<file path="config.mk">
export PLATFORM = asap7
export DESIGN_NAME = opsum_ppu
export DESIGN_NICKNAME = d
export VERILOG_FILES = /design/src/rtl/ppu_pkg.sv /design/src/rtl/ppu_quant.sv /design/src/rtl/opsum_ppu.sv
export SDC_FILE = /design/constraint.sdc
export NUM_CORES = 1
export LEC_CHECK = 0
export BUFFER_PORTS_ARGS = -buffer_cell BUFx2_ASAP7_75t_R
export CAP_MARGIN = 20
export CORE_MARGIN = 3
export CORE_UTILIZATION = 50
export CORNER = BC
export CTS_BUF_LIST = BUFx16f_ASAP7_75t_R
export CTS_CLUSTER_SIZE = 12
export DETAILED_ROUTE_END_ITERATION = 8
export GPL_ROUTABILITY_DRIVEN = 0
export PLACE_DENSITY = 0.8
export SLEW_MARGIN = 20
export SYNTH_ARGS = -nofsm -noshare
export SYNTH_HDL_FRONTEND = slang
export SYNTH_SLANG_ARGS = --single-unit
</file>
<file path="constraint.sdc">
# times in ps, capacitances in fF
create_clock -name clk -period 1450 [get_ports clk]
set_input_delay 72.5 -clock clk [delete_from_list [all_inputs] [get_ports clk]]
set_output_delay 72.5 -clock clk [all_outputs]
set_load 2 [all_outputs]
</file>
<file path="src/rtl/ppu_pkg.sv">
// Shared types, constants and helpers for the opsum post-processing unit.
package ppu_pkg;

  typedef enum logic [1:0] {
    ST_IDLE  = 2'd0,
    ST_RUN   = 2'd1,
    ST_DRAIN = 2'd2,
    ST_DONE  = 2'd3
  } state_e;

  localparam logic [7:0] INT8_MIN  = 8'h80;
  localparam logic [7:0] INT8_MAX  = 8'h7F;
  localparam int         OUT_BYTES = 4;
  localparam int         SAT_W     = 64;

  // Per-sample routing decided when the opsum is accepted.
  typedef struct packed {
    logic first;  // first column of a horizontal pool pair
    logic store;  // pair max goes to the line buffer
    logic emit;   // sample produces an output byte
    logic last;   // final output byte of the frame
  } tag_t;

  function automatic logic [7:0] sat_int8(input logic signed [SAT_W-1:0] v);
    if (v > 64'sd127)       return INT8_MAX;
    else if (v < -64'sd128) return INT8_MIN;
    else                    return v[7:0];
  endfunction

  function automatic logic [7:0] smax8(input logic [7:0] a, input logic [7:0] b);
    return ($signed(a) > $signed(b)) ? a : b;
  endfunction

endpackage

</file>
<file path="src/rtl/ppu_quant.sv">
// Combinational requantiser: rounding arithmetic right shift, int8 saturation, optional ReLU.
module ppu_quant
  import ppu_pkg::*;
#(
  parameter int PSUM_BITS = 32
) (
  input  logic [PSUM_BITS-1:0] x,
  input  logic [5:0]           scale,
  input  logic                 relu,
  output logic [7:0]           y,
  output logic                 sat
);

  localparam int EW = PSUM_BITS + 1;

  logic [4:0]              shamt;
  logic signed [EW-1:0]    x_ext;
  logic signed [EW-1:0]    bias;
  logic signed [EW-1:0]    y_wide;
  logic signed [SAT_W-1:0] y_ext;

  always_comb begin
    shamt = (scale > 6'd31) ? 5'd31 : scale[4:0];
    x_ext = $signed({x[PSUM_BITS-1], x});
    bias  = '0;
    if (shamt != 5'd0) bias[shamt - 5'd1] = 1'b1;
    // One extra bit keeps x + bias from wrapping near the top of the range.
    y_wide = (x_ext + bias) >>> shamt;
    y_ext  = SAT_W'(y_wide);
    sat    = (y_ext > 64'sd127) || (y_ext < -64'sd128);
    y      = sat_int8(y_ext);
    if (relu && y[7]) y = 8'h00;
  end

endmodule

</file>
<file path="src/rtl/opsum_ppu.sv">
// Opsum post-processing: requantise, optional 2x2 max-pool, pack int8 x4 per word.
// Build option: define PPU_SAT_CNT_EN to add the per-frame saturation counter output sat_cnt.
module opsum_ppu
  import ppu_pkg::*;
#(
  parameter int PSUM_BITS = 32,
  parameter int MAX_W     = 64,
  parameter int CNT_BITS  = 8
) (
  input  logic                 clk,
  input  logic                 rst,
  input  logic                 cfg_load,
  input  logic                 cfg_relu,
  input  logic                 cfg_maxpool,
  input  logic [5:0]           cfg_scale,
  input  logic [CNT_BITS-1:0]  cfg_row_len,
  input  logic [CNT_BITS-1:0]  cfg_rows,
  input  logic                 in_valid,
  output logic                 in_ready,
  input  logic [PSUM_BITS-1:0] in_data,
  output logic                 out_valid,
  input  logic                 out_ready,
  output logic [31:0]          out_data,
  output logic                 out_last,
  output logic                 busy,
  output logic                 done
`ifdef PPU_SAT_CNT_EN
  ,
  output logic [15:0]          sat_cnt
`endif
);

  localparam int LB_N  = MAX_W / 2;
  localparam int LB_AW = (LB_N > 1) ? $clog2(LB_N) : 1;
  localparam logic [CNT_BITS-1:0] ONE = CNT_BITS'(1);

  state_e              state_q, state_d;
  logic                relu_q, relu_d, pool_q, pool_d;
  logic [5:0]          scale_q, scale_d;
  logic [CNT_BITS-1:0] row_len_q, row_len_d, rows_q, rows_d;
  logic [CNT_BITS-1:0] row_q, row_d, col_q, col_d;
  logic                last_seen_q, last_seen_d;

  logic                q_valid_q, q_valid_d;
  logic [7:0]          q_byte_q, q_byte_d;
  tag_t                q_tag_q, q_tag_d;
  logic [LB_AW-1:0]    q_k_q, q_k_d;

  logic [7:0]          hold_q, hold_d;
  logic                p_valid_q, p_valid_d, p_last_q, p_last_d;
  logic [7:0]          p_byte_q, p_byte_d;

  logic [31:0]         pack_q, pack_d;
  logic [1:0]          cnt_q, cnt_d;
  logic                out_valid_q, out_valid_d, out_last_q, out_last_d;
  logic [31:0]         out_data_q, out_data_d;

  logic [7:0]          lbuf [LB_N];
  logic                lbuf_we;

  logic                adv, accept, last_in, zero_out, out_last_hs;
  logic [CNT_BITS-1:0] rows_ev, len_ev;
  logic [7:0]          qy, h, src_byte;
  logic                qsat, src_valid, src_last;
  logic [31:0]         merged;
  tag_t                tag_new;

  ppu_quant #(.PSUM_BITS(PSUM_BITS)) u_quant (
    .x     (in_data),
    .scale (scale_q),
    .relu  (relu_q),
    .y     (qy),
    .sat   (qsat)
  );

  // A stalled output word freezes every stage, so nothing is dropped or duplicated.
  assign adv         = !out_valid_q || out_ready;
  assign in_ready    = (state_q == ST_RUN) && adv;
  assign accept      = in_valid && in_ready;
  assign out_last_hs = out_valid_q && out_ready && out_last_q;
  assign rows_ev     = {rows_q[CNT_BITS-1:1], 1'b0};
  assign len_ev      = {row_len_q[CNT_BITS-1:1], 1'b0};
  assign last_in     = (row_q == rows_q - ONE) && (col_q == row_len_q - ONE);
  assign zero_out    = pool_q && ((rows_ev == '0) || (len_ev == '0));
  assign h           = smax8(hold_q, q_byte_q);
  assign src_valid   = pool_q ? p_valid_q : (q_valid_q && q_tag_q.emit);
  assign src_byte    = pool_q ? p_byte_q  : q_byte_q;
  assign src_last    = pool_q ? p_last_q  : q_tag_q.last;
  assign merged      = pack_q | (32'(src_byte) << {cnt_q, 3'b000});

  always_comb begin
    tag_new = '0;
    if (pool_q) begin
      tag_new.first = !col_q[0];
      tag_new.store = col_q[0] && !row_q[0] && (row_q != rows_q - ONE);
      tag_new.emit  = col_q[0] && row_q[0];
      tag_new.last  = tag_new.emit && (row_q == rows_ev - ONE) && (col_q == len_ev - ONE);
    end else begin
      tag_new.emit  = 1'b1;
      tag_new.last  = last_in;
    end
  end

  always_comb begin
    // NOTE: every _d starts from its _q so no path through this block infers a latch.
    state_d     = state_q;
    relu_d      = relu_q;
    pool_d      = pool_q;
    scale_d     = scale_q;
    row_len_d   = row_len_q;
    rows_d      = rows_q;
    row_d       = row_q;
    col_d       = col_q;
    last_seen_d = last_seen_q || out_last_hs;
    q_valid_d   = q_valid_q;
    q_byte_d    = q_byte_q;
    q_tag_d     = q_tag_q;
    q_k_d       = q_k_q;
    hold_d      = hold_q;
    p_valid_d   = p_valid_q;
    p_byte_d    = p_byte_q;
    p_last_d    = p_last_q;
    pack_d      = pack_q;
    cnt_d       = cnt_q;
    out_valid_d = out_valid_q;
    out_data_d  = out_data_q;
    out_last_d  = out_last_q;
    lbuf_we     = 1'b0;

    if (adv) begin
      q_valid_d = accept;
      if (accept) begin
        q_byte_d = qy;
        q_tag_d  = tag_new;
        q_k_d    = LB_AW'(col_q >> 1);
      end

      p_valid_d = 1'b0;
      if (q_valid_q && pool_q) begin
        if (q_tag_q.first) hold_d = q_byte_q;
        lbuf_we = q_tag_q.store;
        if (q_tag_q.emit) begin
          p_valid_d = 1'b1;
          p_byte_d  = smax8(h, lbuf[q_k_q]);
          p_last_d  = q_tag_q.last;
        end
      end

      out_valid_d = 1'b0;
      if (src_valid) begin
        if (src_last || (cnt_q == 2'(OUT_BYTES - 1))) begin
          out_valid_d = 1'b1;
          out_data_d  = merged;
          out_last_d  = src_last;
          pack_d      = '0;
          cnt_d       = '0;
        end else begin
          pack_d = merged;
          cnt_d  = cnt_q + 2'd1;
        end
      end
    end

    unique case (state_q)
      ST_IDLE: begin
        if (cfg_load) begin
          relu_d      = cfg_relu;
          pool_d      = cfg_maxpool;
          scale_d     = cfg_scale;
          row_len_d   = cfg_row_len;
          rows_d      = cfg_rows;
          row_d       = '0;
          col_d       = '0;
          last_seen_d = 1'b0;
          pack_d      = '0;
          cnt_d       = '0;
          state_d     = ((cfg_row_len == '0) || (cfg_rows == '0)) ? ST_DONE : ST_RUN;
        end
      end
      ST_RUN: begin
        if (accept) begin
          if (col_q == row_len_q - ONE) begin
            col_d = '0;
            row_d = row_q + ONE;
          end else begin
            col_d = col_q + ONE;
          end
          if (last_in) state_d = ST_DRAIN;
        end
      end
      ST_DRAIN: begin
        // The last word can handshake while trailing dropped inputs are still arriving.
        if (zero_out || last_seen_q || out_last_hs) state_d = ST_DONE;
      end
      default: state_d = ST_IDLE;
    endcase
  end

  // NOTE: sequential state uses <= so every flop samples the pre-edge value of its peers.
  always_ff @(posedge clk) begin
    if (rst) begin
      state_q     <= ST_IDLE;
      relu_q      <= 1'b0;
      pool_q      <= 1'b0;
      scale_q     <= '0;
      row_len_q   <= '0;
      rows_q      <= '0;
      row_q       <= '0;
      col_q       <= '0;
      last_seen_q <= 1'b0;
      q_valid_q   <= 1'b0;
      q_byte_q    <= '0;
      q_tag_q     <= '0;
      q_k_q       <= '0;
      hold_q      <= '0;
      p_valid_q   <= 1'b0;
      p_byte_q    <= '0;
      p_last_q    <= 1'b0;
      pack_q      <= '0;
      cnt_q       <= '0;
      out_valid_q <= 1'b0;
      out_data_q  <= '0;
      out_last_q  <= 1'b0;
    end else begin
      state_q     <= state_d;
      relu_q      <= relu_d;
      pool_q      <= pool_d;
      scale_q     <= scale_d;
      row_len_q   <= row_len_d;
      rows_q      <= rows_d;
      row_q       <= row_d;
      col_q       <= col_d;
      last_seen_q <= last_seen_d;
      q_valid_q   <= q_valid_d;
      q_byte_q    <= q_byte_d;
      q_tag_q     <= q_tag_d;
      q_k_q       <= q_k_d;
      hold_q      <= hold_d;
      p_valid_q   <= p_valid_d;
      p_byte_q    <= p_byte_d;
      p_last_q    <= p_last_d;
      pack_q      <= pack_d;
      cnt_q       <= cnt_d;
      out_valid_q <= out_valid_d;
      out_data_q  <= out_data_d;
      out_last_q  <= out_last_d;
    end
  end

  // NOTE: the line buffer has no reset; every odd-row read follows an even-row write in the same frame.
  always_ff @(posedge clk) begin
    if (lbuf_we) lbuf[q_k_q] <= h;
  end

`ifdef PPU_SAT_CNT_EN
  logic [15:0] sat_cnt_q, sat_cnt_d;

  always_comb begin
    sat_cnt_d = sat_cnt_q;
    if ((state_q == ST_IDLE) && cfg_load)                sat_cnt_d = '0;
    else if (accept && qsat && (sat_cnt_q != 16'hFFFF)) sat_cnt_d = sat_cnt_q + 16'd1;
  end

  always_ff @(posedge clk) begin
    if (rst) sat_cnt_q <= '0;
    else     sat_cnt_q <= sat_cnt_d;
  end

  assign sat_cnt = sat_cnt_q;
`endif

  assign out_valid = out_valid_q;
  assign out_data  = out_data_q;
  assign out_last  = out_last_q;
  assign busy      = (state_q != ST_IDLE);
  assign done      = (state_q == ST_DONE);

endmodule

</file>
==> results of run 1 <==
critical path, stage by stage (launching register included):
cell,delay (ps)
DFFHQNx1,95
INVx1,60
AND2x2,45
AND3x1,20
FAx1,24
INVx1,15
AND2x2,18
AO32x1,23
OR2x2,22
AO21x1,26
AO221x1,41
AOI21x1,18
XOR2x2,31
AOI211x1,29
OR3x1,30
AO21x1,15
OA211x2,26
OR5x1,30
OR4x1,38
AO222x2,34
OA211x2,26
logic make-up (layout without fill, tap and decap cells):
group	count (synthesis)	count (layout)	synth area share, %
buf+inv	484	402	7.51
fa+ha+maj	8	8	0.291
flops	408	408	30.9
compound gates	1019	1019	29.8
simple gates	1174	1174	27.7
xor+xnor	92	92	3.84
cell usage after synthesis, types with 13 or more instances:
| master | instances | area, sq um |
|---|---|---|
| OR3x1 | 154 | 13.5 |
| AND3x1 | 118 | 10.3 |
| AOI211x1 | 55 | 9.62 |
| NOR2x1 | 354 | 31.0 |
| XNOR2x2 | 59 | 9.46 |
| INVx1 | 237 | 10.4 |
| OR2x2 | 61 | 5.34 |
| XOR2x2 | 30 | 4.81 |
| AO22x1 | 14 | 1.84 |
| OR4x1 | 28 | 2.86 |
| AND5x1 | 19 | 2.22 |
| OA31x2 | 13 | 2.84 |
| AND2x2 | 115 | 10.1 |
| AO21x1 | 380 | 33.2 |
| OA211x2 | 276 | 32.2 |
| AND4x1 | 59 | 6.02 |
| OR5x1 | 13 | 1.52 |
| OA21x2 | 121 | 12.3 |
| NAND2x1 | 226 | 19.8 |
| AO32x1 | 23 | 2.68 |
| DFFHQNx1 | 408 | 119 |
| OAI21x1 | 30 | 3.50 |
| BUFx2 | 229 | 16.7 |
| AOI21x1 | 35 | 4.08 |
| AO221x1 | 25 | 3.65 |
state kept, by name, indices dropped and copies added (netlist names), 8 cells and up, named ones only:
signal     count
lbuf         256
out_data      32
pack_q        32
col_q          8
hold_q         8
p_byte_q       8
q_byte_q       8
row_len_q      8
row_q          8
rows_q         8
cell usage in the layout, fill, tap and decap left out, types with 5 or more instances in the layout:
| cell | count |
|---|---|
| NAND3x1 | 7 |
| NOR3x1 | 12 |
| AOI21x1 | 35 |
| AO22x1 | 14 |
| INVx1 | 243 |
| OAI22x1 | 5 |
| BUFx2 | 97 |
| XNOR2x2 | 59 |
| AO21x1 | 380 |
| AO31x2 | 10 |
| XOR2x2 | 30 |
| OR4x1 | 28 |
| OR3x1 | 154 |
| AND5x1 | 19 |
| BUFx3 | 9 |
| NOR2x1 | 354 |
| OA211x2 | 276 |
| NAND2x1 | 226 |
| BUFx10 | 6 |
| AO32x1 | 23 |
| AND4x1 | 59 |
| DFFHQNx1 | 407 |
| AO221x1 | 25 |
| OR5x1 | 13 |
| OR2x2 | 61 |
| AOI22x1 | 6 |
| AND3x1 | 118 |
| BUFx16f | 40 |
| MAJx2 | 7 |
| AND2x2 | 115 |
| OA21x2 | 121 |
| OA22x2 | 8 |
| AOI211x1 | 55 |
| OA31x2 | 13 |
| OAI21x1 | 30 |
| AO211x2 | 8 |
routing by layer:
metal  global-route usage, %  share of wire (%)  up-vias
M1                         -                  -    10998
M6                         0                  0        0
M2                      19.6                 37    15452
M4                      1.82                 11      181
M3                      17.8                 50     1897
M7                         0                  0        -
M5                      1.78                2.8        0
final cells by class:
class                           count  share of cell area (%)
Clock buffer                       39                    3.15
Sequential cell                   408                    29.9
Clock inverter                      7                   0.103
Timing Repair Buffer              118                    2.59
Inverter                          238                    2.62
Multi-Input combinational cell   2293                    59.7
Tap cell                          253                    1.86
through the flow:
| stage | power (W) | cell area, sq um | setup WS, ps | cells |
|---|---|---|---|---|
| after global placement | 0.00116 | 382 | 783 | 3299 |
| after floorplan | 0.00110 | 385 | 853 | 3185 |
| after global routing | 0.00161 | 398 | 756 | 3356 |
| final | 0.00158 | 398 | 766 | 3356 |
| after detailed placement | 0.00117 | 385 | 779 | 3310 |
| after CTS | 0.00157 | 398 | 779 | 3356 |
power by group through the flow:
stage,clock network (W),registers (W),logic [W]
finish,0.000410,0.000486,0.000679
global route,0.000425,0.000487,0.000701
global placement,0,0.000499,0.000659
detailed placement,0,0.000496,0.000670
CTS,0.000412,0.000486,0.000671
floorplan,0,0.000477,0.000626
worst min-delay path by stage:
stage                            end  cells past startpoint          from
after floorplan           pack_q[23]                      1    pack_q[23]
after global placement    pack_q[23]                      1    pack_q[23]
after detailed placement  pack_q[26]                      1    pack_q[26]
after CTS                 scale_q[4]                      2  cfg_scale[4]
after global routing          relu_q                      2      cfg_relu
final                     scale_q[4]                      2  cfg_scale[4]
==> run metrics, run 1 <==
status=finished clean; final-layout fill cell count=3834; Multi-input gate area=238 sq um; clock power share=26.0%; max-cap violation count=0; Final nets=3160; Setup CP Type=reg -> reg; average routed wire per standard cell=2.54 microns; WHS=30.9 ps; Core Region=755 sq um; starting density of the core=51.0%; Post-Syn Area per Cell=0.121 sq um; Register Area=119 sq um; vias in the first global route=24756; grt ovf=0; Worst Path Max Fanout=22; TritonCTS Sinks=408; Vias=28528; class of the worst hold path=in -> reg; cts hold-fix bufs=0; num rows=101; M2 wire length=3.12 mm; register-to-register setup slack=766 ps; Hold Vio Cnt, Final=0; Comb power frac=43.1%; post-synthesis sequential area ratio=30.9%; Slew Viols, Final=0; Inserted Diodes=0; Worst Setup EP=q_byte_q[2]; predominant post-synthesis flop cell=DFFHQNx1; asr flop ratio synth=0%; Num CTS Buffers=39; Syn Inst Count=3185; Clock Pin Slew Worst Setup and Hold Paths=11 ps; leak pwr=260 nW; HPWL Detailed=5.93 mm; worst-margin pin slew=230 ps; synth warn=1; sequential power share=30.9%; M4 Routed Length=914 microns; critical path data required time=1507 ps; max_slew headroom=28.0%; fin util=52.6%; number of iterations in the first detailed-routing pass=4; insertion delay to the later sink of the worst-skew pair=61 ps; P_sw=0.000563 W; Max Buffers Root-to-Sink=3; port bufs=97; Worst Reg2Reg Path Length in Cells=20; first-pass GRT wire length=13.1 mm; fin crit period=684 ps; Setup crit end kind=register; initial drt markers=799; P&R area growth vs syn=3.14%; Synth Register Bits=408; CP startpoint kind=register; Antenna Nets Post-Route=0; Total GRT Usage=8.50%; layout cell share with drive strength beyond 1=28.5%; syn_nets=3247; unique cell type count in the Yosys netlist=49; Die X=33.8 microns; P_int=0.00101 W; Mapped Area=385 sq um; switch share=35.7%; clk_skew=7.77 ps; CTS H-tree lvls=2; M3 wire length=4.25 mm; die height=33.8 microns; CTS tree=built; largest net degree at the start of global routing=121; crit path DAT=741 ps; Power Density=3960 mW/mm^2; DR vias/cell=8.50; RSZ-0062 raised after global routing=false; Crit Reg-Reg Startpoint=scale_q[1]; Max Fclk=1460 MHz; DRC=0; Root Buffer=BUFx16f; Detailed Route WL=8.53 mm; # IOs=98; CP startpoint=scale_q[1]; Tcrit/Tclk final=47.2%; setup bufs post-CTS=0; CTS resizes=0; Setup TNS=0 ps; Die ar.=0.00114 sq mm; Worst IR Drop VDD=1.55 mV; Final setup viols=0; RR Endpoint=q_byte_q[2]
(Power assumes the default switching activity.)
==> inputs of run 2 (changes only) <==
--- a/config.mk
+++ b/config.mk
@@ -14,7 +14,7 @@
 export CTS_CLUSTER_SIZE = 12
 export DETAILED_ROUTE_END_ITERATION = 8
 export GPL_ROUTABILITY_DRIVEN = 0
-export PLACE_DENSITY = 0.8
+export PLACE_DENSITY = 0.82
 export SLEW_MARGIN = 20
 export SYNTH_ARGS = -nofsm -noshare
 export SYNTH_HDL_FRONTEND = slang
==> constraint.sdc (replaced) <==
# times in ps, capacitances in fF
create_clock -name clk -period 548 [get_ports clk]
set_input_delay 27.4 -clock clk [delete_from_list [all_inputs] [get_ports clk]]
set_output_delay 27.4 -clock clk [all_outputs]
set_load 2 [all_outputs]
==> run metrics, run 2 (synthesis results as in run 1) <==
# IOs=98; Tcrit/Tclk final=100%; fin crit period=548 ps; failing checks=negative setup slack; vias in the first global route=25380; DR vias/cell=8.36; Worst IR Drop VDD=3.91 mV; most frequent cells in the layout=404 x DFFHQNx1, 379 x AO21x1, 354 x NOR2x1; Setup crit end kind=register; clock power share=25.9%; sequential power share=29.7%; slowest stage delay, CP=51 ps; area post-placement=391 sq um; number of iterations in the first detailed-routing pass=4; num rows=101; CP max-delay cell=DFFHQNx2; port bufs=97; Core Region=755 sq um; Num CTS Buffers=39; CP startpoint kind=register; critical path data required time=604 ps; Antenna Nets Post-Route=0; CP cell instances=AND2x4, XNOR2x1, AND3x4, FAx1, INVx1, AND2x2, AO32x1, OA211x2, OA21x2, OA211x2, OR3x1, XNOR2x2, AO222x2, OA21x2, OA31x2, OR5x1, OR5x1, OR4x1, BUFx3, AO221x1, OA211x2; leak pwr=271 nW; Power Density=10400 mW/mm^2; HPWL Detailed=6.18 mm; Slew Viols, Final=0; switch share=35.8%; Max Fclk=1820 MHz; Max Buffers Root-to-Sink=3; grt ovf=0; Clock Pin Slew Worst Setup and Hold Paths=11 ps; post-route cell area=409 sq um; M2 wire length=3.10 mm; status=complete, but fails checks; TritonCTS Sinks=408; die height=33.8 microns; CTS tree=built; Total GRT Usage=8.63%; worst-margin pin slew=233 ps; P_sw=0.00153 W; largest net degree at the start of global routing=65; Setup CP Type=reg -> reg; max-cap violation count=0; average routed wire per standard cell=2.49 microns; first-pass GRT wire length=13.3 mm; M4 Routed Length=992 microns; Final nets=3289; fin util=54.2%; Inserted Diodes=0; Final setup viols=3; largest reg by FF count=lbuf; Root Buffer=BUFx16f; Die X=33.8 microns; M3 wire length=4.38 mm; most common cell after layout, fill and taps aside=DFFHQNx1; P&R area growth vs syn=6.22%; starting density of the core=51.0%; max reg flops=256; Comb power frac=44.5%; Critical path buffers and inverters=2; post-place setup slack=-9.24 ps; Die ar.=0.00114 sq mm; crit path DAT=605 ps; initial drt markers=707; Vias=29158; class of the worst hold path=in -> reg; layout cell share with drive strength beyond 1=31.6%; Hold Vio Cnt, Final=0; cell family with most CP delay=compound AO/OA/AOI/OAI gates; max_slew headroom=27.3%; Detailed Route WL=8.67 mm; CTS H-tree lvls=2; P_int=0.00274 W; insertion delay to the later sink of the worst-skew pair=63 ps; RSZ-0062 raised after global routing=true; Final WS setup=-0.305 ps; Worst Path Max Fanout=4; clk_skew=7.85 ps; DRC=0; CP most frequent cell=OA211x2
[run 2: changes by cell type in the layout (fill, tap and decap cells not counted), sizes merged]
cell and delta:
INV +3, BUF +129
[run 2: final timing paths]
check | start | end | slack [ps] | cells past startpoint
worst max register to register | scale_q[1] | q_byte_q[4] | -0.3 | 21
worst min register to register | pack_q[23] | pack_q[23] | 37 | 1
worst min-delay path | out_ready | out_valid | 8 | 4
worst max-delay path | scale_q[1] | q_byte_q[4] | -0.3 | 21
[run 2: power by group through the flow]
stage	combinational, W	sequential, W	clock (W)
2_1_floorplan	0.00166	0.00126	0
3_3_place_gp	0.00183	0.00129	0
3_5_place_dp	0.00185	0.00129	0
4_1_cts	0.00187	0.00127	0.00111
5_1_grt	0.00196	0.00127	0.00114
6_report	0.00190	0.00127	0.00110
[run 2: timing repair]
item / 4_1_cts / 5_1_grt
hold endpoints to repair: 32 / 0
resized for setup: 2 / 3
setup buffers: 2 / 11
hold buffers: 51 / 0
setup endpoints to repair: 4 / 4
pin swaps: 2 / 20
[run 2: cell type report]
class	instances	area [sq um]
multi-input combinational	2293	238
sequential	408	119
clock inverter	10	0.744
inverter	238	10.4
timing repair buffer	247	21.4
tap	253	7.38
fill	3719	346
clock buffer	39	12.5
[run 2: metal layers]
layer  vias up  track usage (%)  share of wire, %
M7           -                0                 0
M6           0                0                 0
M5           0             1.53               2.3
M4         178             1.81                11
M3        1935             18.3                50
M2       15785             19.9                36
M1       11260                -                 -
[run 2: per-stage QoR]
| stage | TNS [ps] | total power [W] | instances | hold slack (ps) |
|---|---|---|---|---|
| after floorplan | -58.6 | 0.00293 | 3185 | 34.3 |
| after global placement | -6.34 | 0.00312 | 3364 | 35.4 |
| after detailed placement | -12.8 | 0.00315 | 3375 | 35.8 |
| after CTS | 0 | 0.00424 | 3477 | 2.54 |
| after global routing | -23.6 | 0.00437 | 3488 | 4.62 |
| final | -0.654 | 0.00427 | 3488 | 8.35 |
[run 2: worst register-to-register path, stage delays in order (launching register included)]
cell and delay [ps]:
DFFHQNx2 51, AND2x4 22, XNOR2x1 19, AND3x4 24
FAx1 21, INVx1 16, AND2x2 19, AO32x1 24
OA211x2 24, OA21x2 22, OA211x2 25, OR3x1 29
XNOR2x2 24, AO222x2 33, OA21x2 22, OA31x2 17
OR5x1 31, OR5x1 30, OR4x1 29, BUFx3 18
AO221x1 20, OA211x2 25
==> inputs of run 3 (changes only) <==
--- a/config.mk
+++ b/config.mk
@@ -18,4 +18,6 @@
 export SLEW_MARGIN = 20
 export SYNTH_ARGS = -nofsm -noshare
 export SYNTH_HDL_FRONTEND = slang
+export SYNTH_HIERARCHICAL = 1
+export SYNTH_MINIMUM_KEEP_SIZE = 0
 export SYNTH_SLANG_ARGS = --single-unit
==> run metrics, run 3 <==
starting density of the core=50.8%; Num CTS Buffers=39; Syn Inst Count=3240; most frequent cells in the layout=407 x DFFHQNx1, 375 x AO21x1, 365 x NOR2x1; Post-Layout Cell Count=3575; P&R area growth vs syn=6.47%; max_slew headroom=36.2%; Antenna Nets Post-Route=0; num rows=102; CTS tree=built; largest reg by FF count=lbuf; Worst Path Max Fanout=7; critical path data required time=597 ps; area post-placement=399 sq um; Clock Pin Slew Worst Setup and Hold Paths=11 ps; Inserted Diodes=0; DRC=0; Detailed Route WL=8.86 mm; Final nets=3376; worst-margin pin slew=204 ps; Root Buffer=BUFx16f; port bufs=97; syn_nets=3302; # IOs=98; CTS H-tree lvls=2; status=finished clean; layout cell share with drive strength beyond 1=32.7%; DR vias/cell=8.30; max reg flops=256; cell count after placement=3487; HPWL Detailed=6.28 mm; Die X=33.9 microns; Power Density=12000 mW/mm^2; class of the worst hold path=in -> reg; number of iterations in the first detailed-routing pass=4; vias in the first global route=25868; average routed wire per standard cell=2.48 microns; RSZ-0062 raised after global routing=true; Die ar.=0.00115 sq mm; Core Region=769 sq um; synth warn=33; Slew Viols, Final=0; most common cell after layout, fill and taps aside=DFFHQNx1; leak pwr=277 nW; max-cap violation count=0; fin crit period=541 ps; TritonCTS Sinks=408; Total GRT Usage=8.82%; CP startpoint kind=register; insertion delay to the later sink of the worst-skew pair=61 ps; initial drt markers=795; Tcrit/Tclk final=98.7%; first-pass GRT wire length=13.6 mm; Max Fclk=1850 MHz; post-route cell area=416 sq um; Final setup viols=0; largest net degree at the start of global routing=95; clk_skew=8.89 ps; Post-Syn Area per Cell=0.121 sq um; die height=33.9 microns; grt ovf=0; Hold Vio Cnt, Final=0; Max Buffers Root-to-Sink=3; Worst IR Drop VDD=5.95 mV; Setup crit end kind=register; Setup CP Type=reg -> reg; Vias=29683; crit path DAT=589 ps; Mapped Area=391 sq um
## run 3: final timing paths
path / start / end / slack (ps) / cells past startpoint
worst min register to register: pack_q[9] / pack_q[9] / 35 / 1
worst max-delay path: scale_q[0] / q_byte_q[2] / 7 / 24
worst min-delay path: cfg_maxpool / pool_q / 7 / 3
worst max register to register: scale_q[0] / q_byte_q[2] / 7 / 24
## run 3: power by group
group	total (W)	switching [W]	internal [W]
logic	0.00261	0.00146	0.00115
clock network	0.00108	0.000437	0.000648
registers	0.00129	0.0000877	0.00120
## run 3: cell type report
cell class / count / area, sq um
fill: 3772 / 353
multi-input combinational: 2327 / 241
sequential: 408 / 119
timing repair buffer: 288 / 24.8
clock buffer: 39 / 12.5
inverter: 250 / 11.1
tap: 256 / 7.46
clock inverter: 7 / 0.408
## run 3: stage by stage
step | util (%) | TNS (ps) | setup slack (ps) | total power (W) | hold WS, ps
floorplan | - | -196 | -28.7 | 0.00358 | 34.3
global placement | 51.9 | 0 | 2.82 | 0.00387 | 35.1
detailed placement | 51.9 | 0 | 0.0850 | 0.00388 | 35.5
CTS | 54.0 | 0 | 0.330 | 0.00495 | 3.61
global route | 54.1 | -31.1 | -5.88 | 0.00511 | 4.91
finish | 54.1 | 0 | 7.21 | 0.00498 | 6.91
## run 3: critical path: stages (launching register included)
cell,delay (ps)
DFFHQNx1,39
INVx2,12
BUFx6f,16
NOR2x1,11
NAND2x1,10
OR3x1,29
FAx1,28
OR2x2,22
MAJx2,17
AND4x2,26
OA211x2,27
NAND2x1,18
AND5x1,26
OR4x1,34
BUFx3,17
AOI211x1,9
AO221x1,23
AO221x1,26
AND2x2,16
AO31x2,15
AND5x1,31
AO31x2,23
OA21x2,18
OR2x2,13
OA211x2,19
## run 3: routing by layer
layer	wire length (microns)	track usage, %	vias up
M3	4370	18.3	1949
M1	-	-	11508
M6	1	0	0
M7	0	0	-
M5	228	1.74	4
M4	1010	1.55	183
M2	3250	20.9	16039
## run 3: timing repair
action                                  CTS  global route
gates resized for setup                   0             7
setup buffers                             0             1
hold endpoints to repair                 24             0
hold buffers                             39             0
endpoints found under the setup margin    0             7
